**config.mk**
```make
export PLATFORM = ihp-sg13g2
export DESIGN_NAME = seq_detector
export DESIGN_NICKNAME = d
export VERILOG_FILES = /design/src/rtl/seq_detector.sv
export SDC_FILE = /design/constraint.sdc
export NUM_CORES = 1
export LEC_CHECK = 0
export BUFFER_PORTS_ARGS = -buffer_cell sg13g2_buf_1
export CORE_MARGIN = 22
export CORE_UTILIZATION = 40
export DETAILED_ROUTE_END_ITERATION = 7
export PLACE_DENSITY = 0.59
export SETUP_SLACK_MARGIN = 0.15
export SYNTH_ARGS = -nofsm -noshare
export SYNTH_HDL_FRONTEND = slang
export SYNTH_SLANG_ARGS = --single-unit
```
**constraint.sdc**
```tcl
create_clock -name clk -period 1.4 [get_ports clk]
set_clock_uncertainty 0.15 [all_clocks]
set_input_delay 0.21 -clock clk [delete_from_list [all_inputs] [get_ports clk]]
set_output_delay 0.21 -clock clk [all_outputs]
set_load 0.05 [all_outputs]
```
**src/rtl/seq_detector.sv**
```systemverilog
// seq_detector: serial bit-pattern detector (Moore FSM) with a runtime-programmable
// pattern, an overlapping or non-overlapping match mode, and a saturating match counter.
// Optional macro SEQDET_MASK_EN adds a per-bit don't-care mask (cfg_mask).
//
// state | meaning
// ------+------------------------------------------------------------
// FILL  | fewer than PAT_W valid bits collected since reset/load/hit
// HUNT  | history full, comparing each new valid bit
// HIT   | last evaluated bit completed a match; y is high
module seq_detector #(
   parameter int               PAT_W     = 4,
   parameter int               CNT_W     = 8,
   parameter logic [PAT_W-1:0] PAT_RESET = PAT_W'(4'b1011)
) (
   input  logic             clk,
   input  logic             reset_n,
   input  logic             x,
   input  logic             x_valid,
   input  logic             cfg_load,
   input  logic [PAT_W-1:0] cfg_pattern,
`ifdef SEQDET_MASK_EN
   input  logic [PAT_W-1:0] cfg_mask,
`endif
   input  logic             overlap,
   input  logic             cnt_clr,
   output logic             y,
   output logic [CNT_W-1:0] match_count,
   output logic [1:0]       state_o
);

   localparam int FW = $clog2(PAT_W + 1);
   localparam logic [FW-1:0] FULL = FW'(PAT_W);

   typedef enum logic [1:0] {
      ST_FILL = 2'd0,
      ST_HUNT = 2'd1,
      ST_HIT  = 2'd2
   } state_t;

   state_t           state;
   state_t           state_nxt;
   logic [PAT_W-1:0] hist;
   logic [PAT_W-1:0] hist_nxt;
   logic [PAT_W-1:0] pattern;
   logic [PAT_W-1:0] mask;
   logic [FW-1:0]    fill;
   logic [FW-1:0]    fill_inc;
   logic [FW-1:0]    fill_nxt;
   logic             hit;

   // Post-shift history, saturating fill and the match condition for this cycle.
   always_comb begin
      hist_nxt = hist;
      fill_inc = fill;
      if (x_valid) begin
         hist_nxt = {hist[PAT_W-2:0], x};
         if (fill != FULL) fill_inc = fill + 1'b1;
      end
      hit = x_valid && (((hist_nxt ^ pattern) & mask) == '0) && (fill_inc == FULL);
   end

   // Next state; a config load always restarts collection in FILL.
   always_comb begin
      state_nxt = ST_FILL;
      case (state)
         ST_FILL: begin
            if (hit)                   state_nxt = ST_HIT;
            else if (fill_inc == FULL) state_nxt = ST_HUNT;
            else                       state_nxt = ST_FILL;
         end
         ST_HUNT: state_nxt = hit ? ST_HIT : ST_HUNT;
         ST_HIT: begin
            // Back-to-back hits only make sense when bits may be shared.
            if (hit && overlap) state_nxt = ST_HIT;
            else if (overlap)   state_nxt = ST_HUNT;
            else                state_nxt = ST_FILL;
         end
         default: state_nxt = ST_FILL;
      endcase
      if (cfg_load) state_nxt = ST_FILL;
   end

   // Non-overlap mode forgets the matched bits so the next match needs PAT_W fresh ones.
   always_comb begin
      fill_nxt = fill_inc;
      if ((state_nxt == ST_HIT) && !overlap) fill_nxt = '0;
   end

   // State register.
   always_ff @(posedge clk or negedge reset_n) begin
      if (!reset_n) state <= ST_FILL;
      else          state <= state_nxt;
   end

   // History, fill level and pattern; a load discards any bit sampled with it.
   always_ff @(posedge clk or negedge reset_n) begin
      if (!reset_n) begin
         hist    <= '0;
         fill    <= '0;
         pattern <= PAT_RESET;
      end else if (cfg_load) begin
         hist    <= '0;
         fill    <= '0;
         pattern <= cfg_pattern;
      end else begin
         hist <= hist_nxt;
         fill <= fill_nxt;
      end
   end

`ifdef SEQDET_MASK_EN
   // Don't-care mask, all bits significant after reset.
   always_ff @(posedge clk or negedge reset_n) begin
      if (!reset_n)      mask <= '1;
      else if (cfg_load) mask <= cfg_mask;
   end
`else
   assign mask = '1;
`endif

   // Saturating match counter; clear wins over a simultaneous hit.
   always_ff @(posedge clk or negedge reset_n) begin
      if (!reset_n)                                      match_count <= '0;
      else if (cnt_clr)                                  match_count <= '0;
      else if ((state_nxt == ST_HIT) && (match_count != '1)) match_count <= match_count + 1'b1;
   end

   assign y       = (state == ST_HIT);
   assign state_o = state;

endmodule

```
# Yosys cells after proc, flatten, opt, wreduce, memory -nomap -nowiden
# Cells that the tools add are included.
# classes
div_mod_pow	0
add_sub_neg	2
n_eq_ne	6
shifts	0
n_reduce_logical	9
magnitude_cmp	0
n_mux	15
bitwise	1
mul	0
# op_table
operator	n
$mux W8	2
$mux W3	4
$add A8 B1 Y8 const B	1
$mux W2	4
$mux W4	2
$ne A8 B8 Y1 const B	1
$pmux W2 S3	1
$logic_and A1 B1 Y1	5
$eq A2 B2 Y1 const B	2
$logic_not A4 Y1	1
$xor A4 B4 Y4	1
$add A3 B1 Y3 const B	1
$eq A3 B3 Y1 const B	1
$ne A3 B3 Y1 const B	1
$eq A2 B1 Y1 const B	1
$logic_not A2 Y1	1
$mux W1	2
$reduce_bool A2 Y1	1
$logic_not A1 Y1	1
# totals
latch_bits	0
memories	0
output_inout_bits	11
regBits	21
in_bits	11
ram_bits	0
mem_bits_ro	0
elab_cells	38

# Logic depth before layout (Yosys ltp)
# Gate-level depths: netlist of the first run.
# logic_depth
word_depth	13
mapped_depth	6
depth_no_buf	5

# Least setup slack after synthesis of the first run
# Ideal clock, no wire load.
# synth_timing
path_kind	register to register
start	reg match_count[0]
end	reg match_count[3]
t_required_ps	1128
arrival_ps	1148
slack_ps	-19
setup_ps	122
period_less_slack_ps	1419
path_stages_with_launch	6
cell_sequence	dfrbpq_1 -> and4_1 -> and3_1 -> nand3_1 -> nand4_1 -> mux2_1
# synth_via
elab_chain_len	3
word_cells_on_any_way	6
classes_between	1 x add/sub; 1 x eq/ne; 2 x mux; 2 x reduce/logical
# synth_lines
element	line_no	text
start: declaration	27	output logic [CNT_W-1:0] match_count,
start signal: assignment	125	else if ((state_nxt == ST_HIT) && (match_count != '1)) match_count <= match_count + 1'b1;
$add A8 B1 Y8 or $ne A8 B8 Y1 (tied branches)	125	
$mux W8 or $logic_and A1 B1 Y1 (tied branches)	125	
$mux W8 or $reduce_bool A2 Y1 (tied branches)	--	
# Parallel ways exist; a longest one is shown, timed or not. The select of a mux whose other input is x is not followed.
# A chain may end at the register's enable or synchronous reset.

# Final worst setup path of the first run
# layout_timing
start	reg state[0], in the netlist state_o[0]
end	reg match_count[6]
# layout_via
elab_chain_len	6
word_cells_on_any_way	8
classes_between	3 x eq/ne; 2 x mux; 3 x reduce/logical
# layout_lines
element	line_no	text
start: declaration	40	state_t state;
start signal: assignment	92	else state <= state_nxt;
$eq A2 B2 Y1 (tied with other cells)	65	case (state)
$pmux W2 S3 (*)	65	
$mux W2 (*)	80	if (cfg_load) state_nxt = ST_FILL;
$eq A2 B2 Y1 (*)	125	
$logic_and A1 B1 Y1 (*)	125	
$reduce_bool A2 Y1 (no source line) (*)	--	
# Every way passes the cells marked *; elsewhere a longest branch is shown, timed or not.

==> metrics, run 1 <==
Tap Count 0; Final WS setup 115 ps; first-pass GRT wire length 5.20 mm; htree depth 2; syn nets 116; # IOs 22; design area 2300 um2; hpwl dp 2.42 mm; Setup violations, final 0; DRT Pass-1 Iters 4; Final nets 167; Setup CP Type flop to flop; Core Box Area 4350 um2; FF-to-FF path depth 6; power per cell area 477 nW/um2; CTS tree done; mean number of vias per cell 5.34; FF+latch count, synth 20; Mapped Cells 105; fmax 778 MHz; status complete, no violations; die area 12600 um2; sequential element share of the synthesized area 52.9%; max_cap viols 0; Clock Path Buffers 2; CP delay by family, top simple AND/OR/NAND/NOR gates; # rows 17; clock root buffer buf_2; LEAKAGE 138 nW; GPL Wtd Cong 0.488; Worst setup SP type flop; Initial Util 42.6%; Routed WL per cell 20.6 um; layout cell share with drive strength beyond 1 15.9%; Final Routed Wirelength 3.23 mm; vias in the first global route 901; clk sinks 20; syn avg cell area 17.6 um2; Final Hold Vio Count 0; Hold Path Depth 3; period utilisation layout 91.8%; Slowest cell on crit path nor4_2; post-route setup TNS 0 ps; DRC errors left 0; antenna cells 0; top post-synthesis cells by count 20 x dfrbpq_1, 11 x a21oi_1, 8 x nor2_1, 8 x nor2b_1, 7 x nand2_1; Clk Latency, worst-skew pair 200 ps; count of cell types in the netlist 23; most common cell in the netlist dfrbpq_1; Max stage delay on crit path 230 ps; HP Start overlap; initial drt markers 28; top cell type by total area after synthesis dfrbpq_1; Metal2 WL 1.77 mm; chip height 112 um; top cells by area, synth dfrbpq_1 53%, mux2_1 5.9%, a21oi_1 5.4%; max-fanout violation count 0; Worst R2R Start state_o[0]$_DFF_PN0_; clock transition at the registers of the reported paths 70 ps; Total GRT Usage 3.90%; antenna violations before repair 0; pre-CTS setup slack -39.6 ps; worst min path class input pin to flop; unrepaired setup endpoints after global routing true; CP max FO 8; Chip Width 112 um; Max-slew headroom 90.7%; Slew Viols, Final 0; synthesized cell area 1850 um2; Buffers on Ports 21; grt total ovfl 0; WL Metal4 34 um; vias post-DR 839; FILL cells 256; CP Data Required Time 1340 ps; crit-path cells nand2b_1, a21o_1, nor4_2, buf_4, and4_1, nor3_1; Crit. End Element flop; largest net degree at the start of global routing 9; Arr. time, crit path 1220 ps; placed inst area 2040 um2; Least-Margin Pin Slew 233 ps; Worst path depth 6; YS warnings 1; VDD IR-drop max 3.33 mV; worst path buffer plus inverter count 1; Non-Filler Instances 157; Synth-to-Final Area Change 24.0%; ANT nets after route 0; CP startpoint state_o[0]$_DFF_PN0_; Top FF cell, synth dfrbpq_1; Metal3 WL 1.43 mm; fin crit period 1280 ps; dpl cells 132; TritonCTS buffer count 5; post-synth top area share 52.9%
worst reg2reg max path, stage by stage, from the launching register on:
cell and delay (ps):
dfrbpq_2 200, nand2b_1 80, a21o_1 140, nor4_2 230
buf_4 180, and4_1 160, nor3_1 40
registers in the layout (all words and copies together), names as in the netlist:
signal	count
state_o	2
pattern	4
match_count	8
hist	3
fill	3
metrics by stage:
step | total power, mW | util, % | hold WS (ps)
floorplan | 0.842 | - | 132
detailed placement | 0.868 | 47.0 | 157
global placement | 0.867 | 47.0 | 154
finish | 1.10 | 52.8 | 29.6
CTS | 1.10 | 51.7 | 14.6
global route | 1.13 | 52.8 | 16.6
worst paths after layout:
kind / endpoint / slack (ps)
max: match_count[6]$_DFFE_PN0P_ / 120
min: fill[2]$_DFF_PN0_ / 30
max reg2reg: match_count[6]$_DFFE_PN0P_ / 120
min reg2reg: hist[2]$_DFF_PN0_ / 170
max in group asynchronous: match_count[1]$_DFFE_PN0P_ / 650
min in group asynchronous: match_count[7]$_DFFE_PN0P_ / 140
area by class of cell:
| class | instances | area [um2] | share of cell area (%) |
|---|---|---|---|
| inverters | 5 | 27.2 | 1.18 |
| repair buffers | 48 | 388 | 16.9 |
| flip-flops and latches | 20 | 1000 | 43.5 |
| multi-input cells | 76 | 815 | 35.5 |
| clock buffers | 8 | 67.1 | 2.92 |
where the power goes:
group / switching [mW] / internal [mW]
clock network: 0.132 / 0.0951
registers: 0.00730 / 0.788
logic: 0.0370 / 0.0359
placed cells by master, fill, tap and decap left out, types with 4 or more instances in the layout:
master	instances
nor2b_1	7
nand3_1	6
a21oi_1	10
dfrbpq_1	9
inv_1	5
nor3_1	4
mux2_1	6
xor2_1	4
nor2_1	8
dfrbpq_2	11
buf_1	46
nand2_1	6
buf_2	5
nand2b_1	6
logic make-up (layout without fill, tap and decap cells):
group | count (synthesis) | count (layout) | synth area share, %
compound gates | 14 | 14 | 7.15
simple gates | 50 | 50 | 25.5
mux | 6 | 6 | 5.88
buf+inv | 9 | 61 | 3.92
flops | 20 | 20 | 52.9
xor+xnor | 6 | 6 | 4.70
routing by layer:
layer   GRT usage (%)  up-vias  share of wire [%]
Metal5              0        -                  0
Metal1              -      474                  -
Metal3           6.34       13                 44
Metal2           9.66      352                 55
Metal4              0        0                1.1
timing repair:
action / 4_1_cts / 5_1_grt
setup endpoints to repair: 8 / 11
hold endpoints to repair: 2 / 0
pin swaps: 11 / 4
setup buffers: 12 / 3
gates resized for setup: 6 / 5
hold buffers: 2 / 0
Power figures use the tool's default switching activity.
==> run 2, diff against run 1 <==
--- a/config.mk
+++ b/config.mk
@@ -6,7 +6,7 @@
 export NUM_CORES = 1
 export LEC_CHECK = 0
 export BUFFER_PORTS_ARGS = -buffer_cell sg13g2_buf_1
-export CORE_MARGIN = 22
+export CORE_MARGIN = 20
 export CORE_UTILIZATION = 40
 export DETAILED_ROUTE_END_ITERATION = 7
 export PLACE_DENSITY = 0.59
==> constraint.sdc (replaced) <==
create_clock -name clk -period 1.4 [get_ports clk]
set_clock_uncertainty 0.15 [all_clocks]
set_input_delay 0.21 -clock clk [delete_from_list [all_inputs] [get_ports clk]]
set_output_delay 0.21 -clock clk [all_outputs]
set_load 0.1 [all_outputs]
==> run 2 against run 1 <==
Effect of this change: sequential power about the same; design area decreased by 3.6%; die area decreased by 7.0%; critical endpoint is now match_count[5]$_DFFE_PN0P_; hold slack improved by 12 ps.
==> metrics, run 2 (synthesized netlist as in run 1, its figures left out) <==
status complete, no violations; clock transition at the registers of the reported paths 70 ps (about the same); placed inst area 2060 um2 (+0.89%); vias in the first global route 898 (-0.33%); largest net degree at the start of global routing 9 (unchanged); max-fanout violation count 0 (unchanged); Critical path destination match_count[5]$_DFFE_PN0P_; mean number of vias per cell 5.57 (+4.3%); Final WS setup 92.3 ps (-22.8 ps); FILL cells 257 (+0.39%); Final Routed Wirelength 3.14 mm (-2.8%); initial drt markers 23 (-18%); unrepaired setup endpoints after global routing true; fin crit period 1310 ps (+22.8 ps); VDD IR-drop max 5.61 mV (+68%); Arr. time, crit path 1240 ps (+20 ps); hpwl dp 2.44 mm (+0.45%); Buffers on Ports 21 (unchanged); Max-slew headroom 83.0% (-7.7 points); fmax 765 MHz (-1.7%); CP startpoint pattern[0]$_DFFE_PN1P_; post-route setup TNS 0 ps (unchanged); Setup CP Type flop to flop; antenna violations before repair 0 (unchanged); FF-to-FF path depth 6 (unchanged); period utilisation layout 93.4% (+1.6 points); antenna cells 0 (unchanged); Least-Margin Pin Slew 426 ps (+193 ps); CTS tree done; dpl cells 133 (+0.76%); DRT Pass-1 Iters 4 (unchanged); max_cap viols 0 (unchanged); LEAKAGE 142 nW (+3.4%); Worst setup SP type flop; commonest non-fill, non-tap cells in the layout 34 x buf_1, 12 x dfrbpq_2, 10 x a21oi_1; Chip Width 108 um (-3.6%); Setup violations, final 0 (unchanged); Final nets 157 (-6.0%); Core Box Area 4350 um2 (unchanged); # IOs 22 (unchanged); grt total ovfl 0 (unchanged); # rows 17 (unchanged); pre-CTS setup slack -2.96 ps (+36.6 ps); layout cell share with drive strength beyond 1 18.4% (+2.4 points); CP Data Required Time 1330 ps (about the same); Clock Path Buffers 2 (unchanged); Initial Util 42.6% (unchanged); CP max FO 8 (unchanged); vias post-DR 819 (-2.4%); commonest non-fill, non-tap cell in the layout buf_1; GPL Wtd Cong 0.507 (+3.9%); Clk Latency, worst-skew pair 200 ps (about the same); Pwr Total 1.09 mW (-0.60%); Biggest register match_count; design area 2210 um2 (-3.6%); flop2flop setup slack 90 ps (-20 ps); die area 11700 um2 (-7.0%); Largest register FFs 8 (unchanged); Total GRT Usage 4.21% (+0.31 points); clock root buffer buf_2; sequential cell area 1000 um2 (+0.18%); Crit. End Element flop; Regs by FF count match_count (8), pattern (4); worst min path class input pin to flop; first-pass GRT wire length 5.41 mm (+4.0%); ANT nets after route 0 (unchanged); RR Endpoint match_count[5]$_DFFE_PN0P_; Multi-input gate area 809 um2 (-0.67%); Tap Count 0 (unchanged); clk sinks 20 (unchanged); power per cell area 492 nW/um2 (+3.1%); Routed WL per cell 21.4 um (+3.8%); Slew Viols, Final 0 (unchanged); Final Hold Vio Count 0 (unchanged); Non-Filler Instances 147 (-6.4%); TritonCTS buffer count 5 (unchanged); htree depth 2 (unchanged); Synth-to-Final Area Change 19.5%; Worst R2R Start pattern[0]$_DFFE_PN1P_; chip height 108 um (-3.6%); DRC errors left 0 (unchanged)
run 2: worst min path at each step:
stage                      startpoint                     end  slack [ps]  cells past startpoint
2_1_floorplan          cfg_pattern[1]  pattern[1]$_DFFE_PN1P_         130                      1
3_3_place_gp   pattern[1]$_DFFE_PN1P_  pattern[1]$_DFFE_PN1P_         150                      2
3_5_place_dp        hist[2]$_DFF_PN0_       hist[2]$_DFF_PN0_         160                      2
4_1_cts                       overlap       fill[2]$_DFF_PN0_          30                      3
5_1_grt                             x       hist[0]$_DFF_PN0_          30                      3
6_report                      overlap       fill[2]$_DFF_PN0_          40                      3
run 2: repair_timing:
item | CTS | global route
hold buffers | 2 | 0
pin swaps | 9 | 5
endpoints found under the hold margin | 2 | 0
endpoints found under the setup margin | 8 | 9
gates resized for setup | 4 | 4
setup buffers | 4 | 0
run 2: worst max-delay path, cell delays in order, from the launching register on:
cell and delay (ps):
dfrbpq_2 200, xor2_1 100, nand3_1 130, nor4_2 220, buf_2 180, and4_1 160, nor3_1 50
run 2: area by class of cell:
cell class | count | area share [%]
Timing Repair Buffer | 38 | 13.9
Sequential cell | 20 | 45.2
Clock buffer | 8 | 3.03
Multi-Input combinational cell | 76 | 36.6
Inverter | 5 | 1.23
run 2: layer usage:
| metal | wire, um | track usage [%] |
|---|---|---|
| Metal2 | 1710 | 10.4 |
| Metal3 | 1420 | 6.90 |
| Metal4 | 14 | 0 |
| Metal5 | 0 | 0 |
run 2: through the flow:
step | util [%] | hold WS [ps]
floorplan | - | 132
global placement | 47.4 | 154
detailed placement | 47.4 | 157
CTS | 50.6 | 32.0
global route | 50.9 | 28.4
finish | 50.9 | 41.6
run 2: power breakdown:
| part | switching (mW) | total, mW | internal, mW |
|---|---|---|---|
| logic | 0.0354 | 0.0667 | 0.0312 |
| clock network | 0.131 | 0.226 | 0.0951 |
| registers | 0.00845 | 0.797 | 0.789 |
| total | 0.175 | 1.09 | 0.915 |
==> run 3, diff against run 2 <==
--- a/config.mk
+++ b/config.mk
@@ -8,6 +8,7 @@
 export BUFFER_PORTS_ARGS = -buffer_cell sg13g2_buf_1
 export CORE_MARGIN = 20
 export CORE_UTILIZATION = 40
+export CTS_BUF_LIST = sg13g2_buf_4
 export DETAILED_ROUTE_END_ITERATION = 7
 export PLACE_DENSITY = 0.59
 export SETUP_SLACK_MARGIN = 0.15
==> run 3 against run 2 <==
Effect of this change: critical path type unchanged; clock-buffer cell count is 3 lower; design area increased by 0.98%; non-clock buffer count did not move; register-to-register slack barely moved; total power increased by 4.7%; sequential share of layout area down 0.52 points; utilization up 0.50 points; largest cell class unchanged; clock power rose by 21%; maximum frequency is 0.56% higher; critical endpoint is now match_count[6]$_DFFE_PN0P_; global-route usage shrank 0.13 points; hold slack improved by 13 ps.
==> metrics, run 3 (synthesized netlist as in run 1, its figures left out) <==
FILL cells 256 (-0.39%); max_cap viols 0 (unchanged); switching share of power 15.7% (-0.31 points); Crit. End Element flop; Setup violations, final 0 (unchanged); Final nets 157 (unchanged); Max stage delay on crit path 220 ps (about the same); Slowest cell on crit path nor4_2; grt total ovfl 0 (unchanged); initial drt markers 23 (unchanged); Clk Latency, worst-skew pair 190 ps (about the same); # IOs 22 (unchanged); pre-CTS setup slack -2.96 ps (unchanged); CP Data Required Time 1320 ps (about the same); Flop pwr share 70.2% (-2.9 points); largest net degree at the start of global routing 9 (unchanged); CTS tree done; power per cell area 511 nW/um2 (+3.7%); Critical path destination match_count[6]$_DFFE_PN0P_; period utilisation layout 92.9% (-0.52 points); LEAKAGE 141 nW (-0.67%); chip height 108 um (unchanged); unrepaired setup endpoints after global routing true; worst min path class input pin to flop; Final Routed Wirelength 3.17 mm (+0.67%); antenna violations before repair 0 (unchanged); mean number of vias per cell 5.52 (-0.98%); vias in the first global route 887 (-1.2%); Chip Width 108 um (unchanged); Clock Path Buffers 2 (unchanged); GPL Wtd Cong 0.507 (unchanged); fmax 769 MHz (+0.56%); Worst setup SP type flop; die area 11700 um2 (unchanged); DRT Pass-1 Iters 4 (unchanged); # rows 17 (unchanged); Synth-to-Final Area Change 20.7%; clock transition at the registers of the reported paths 40 ps (-30 ps); clk sinks 20 (unchanged); TritonCTS buffer count 5 (unchanged); status complete, no violations; Buffers on Ports 21 (unchanged); CP max FO 8 (unchanged); Clock power frac 24.0% (+3.3 points); Hold Path Depth 3 (unchanged); flop2flop setup slack 100 ps (about the same); CP startpoint pattern[0]$_DFFE_PN1P_; htree depth 2 (unchanged); Largest register FFs 8 (unchanged); WL Metal4 0 um (-100%); max-fanout violation count 0 (unchanged); fin crit period 1300 ps (-7.31 ps); Final Hold Vio Count 0 (unchanged); Switch Pwr 179 uW (+2.7%); Total GRT Usage 4.08% (-0.13 points); Final WS setup 99.6 ps (+7.31 ps); Core Box Area 4350 um2 (unchanged); first-pass GRT wire length 5.34 mm (-1.2%); Setup CP Type flop to flop; Least-Margin Pin Slew 435 ps (+9.33 ps); Arr. time, crit path 1220 ps (-20 ps); Worst R2R Start pattern[0]$_DFFE_PN1P_; Int Pwr 962 uW (+5.1%); crit-path cells xor2_1, nand3_1, nor4_2, buf_2, and4_1, nor3_1; vias post-DR 811 (-0.98%); Biggest register match_count; clock root buffer buf_4; commonest non-fill, non-tap cells in the layout 31 x buf_1, 11 x dfrbpq_2, 10 x a21oi_1; Regs by FF count match_count (8), pattern (4); FF-to-FF path depth 6 (unchanged); RR Endpoint match_count[6]$_DFFE_PN0P_; Max-slew headroom 82.6% (-0.37 points); Tap Count 0 (unchanged); layout cell share with drive strength beyond 1 18.4% (unchanged); hpwl dp 2.44 mm (unchanged); Routed WL per cell 21.5 um (+0.67%); Pwr Total 1.14 mW (+4.7%); commonest non-fill, non-tap cell in the layout buf_1; Initial Util 42.6% (unchanged); Metal2 WL 1.77 mm (+3.9%); power share of the combinational group 5.8% (-0.3 points); Metal3 WL 1.39 mm (-2.1%); DRC errors left 0 (unchanged); ANT nets after route 0 (unchanged); Slew Viols, Final 0 (unchanged); antenna cells 0 (unchanged); VDD IR-drop max 5.64 mV (+0.49%)
-- run 3: power groups by stage --
stage	Combinational, mW	Clock, mW	Sequential [mW]
after CTS	0.0679	0.284	0.799
after global placement	0.0625	0	0.807
after detailed placement	0.0640	0	0.807
final	0.0667	0.273	0.801
after global routing	0.0761	0.305	0.802
after floorplan	0.0351	0	0.809
-- run 3: how the worst min path moves through the flow --
stage,start,to
after global routing,x,hist[0]$_DFF_PN0_
after CTS,overlap,fill[2]$_DFF_PN0_
after floorplan,cfg_pattern[1],pattern[1]$_DFFE_PN1P_
after global placement,pattern[1]$_DFFE_PN1P_,pattern[1]$_DFFE_PN1P_
final,overlap,fill[2]$_DFF_PN0_
after detailed placement,hist[2]$_DFF_PN0_,hist[2]$_DFF_PN0_
-- run 3: repair_timing --
| item | 4_1_cts | 5_1_grt |
|---|---|---|
| endpoints found under the setup margin | 8 | 8 |
| pin swaps | 5 | 4 |
| gates resized for setup | 2 | 6 |
| hold buffers | 2 | 0 |
| hold endpoints to repair | 2 | 0 |
| setup buffers | 2 | 2 |
-- run 3: metrics by stage --
stage          cell area (um2)  utilization (%)  hold slack [ps]  std cells  TNS, ps
6_report                  2240             51.4             54.6        147        0
4_1_cts                   2210             50.8             50.7        145        0
5_1_grt                   2240             51.4             57.4        147        0
2_1_floorplan             1870                -              132        105    -43.0
3_5_place_dp              2060             47.4              157        133    -2.96
3_3_place_gp              2060             47.4              154        133        0
-- run 3: worst max-delay path, delay by kind of cell (launching register included) --
family | cells | cell delay [ps]
AND/OR/NAND/NOR | 4 | 550
buffers and inverters | 1 | 180
XOR/XNOR | 1 | 100
flip-flops | 1 | 190
-- run 3: layout make-up --
cell class,instances,area (um2),share of cell area (%)
sequential,20,1000,44.7
inverter,5,27.2,1.22
multi-input combinational,76,811,36.3
clock buffer,5,72.6,3.25
timing repair buffer,38,308,13.8
clock inverter,3,16.3,0.731
-- run 3: per-layer routing --
metal / GRT usage, % / part of all wire [%]
Metal2: 10.5 / 56
Metal3: 6.33 / 44
Metal4: 0 / 0
Metal5: 0 / 0
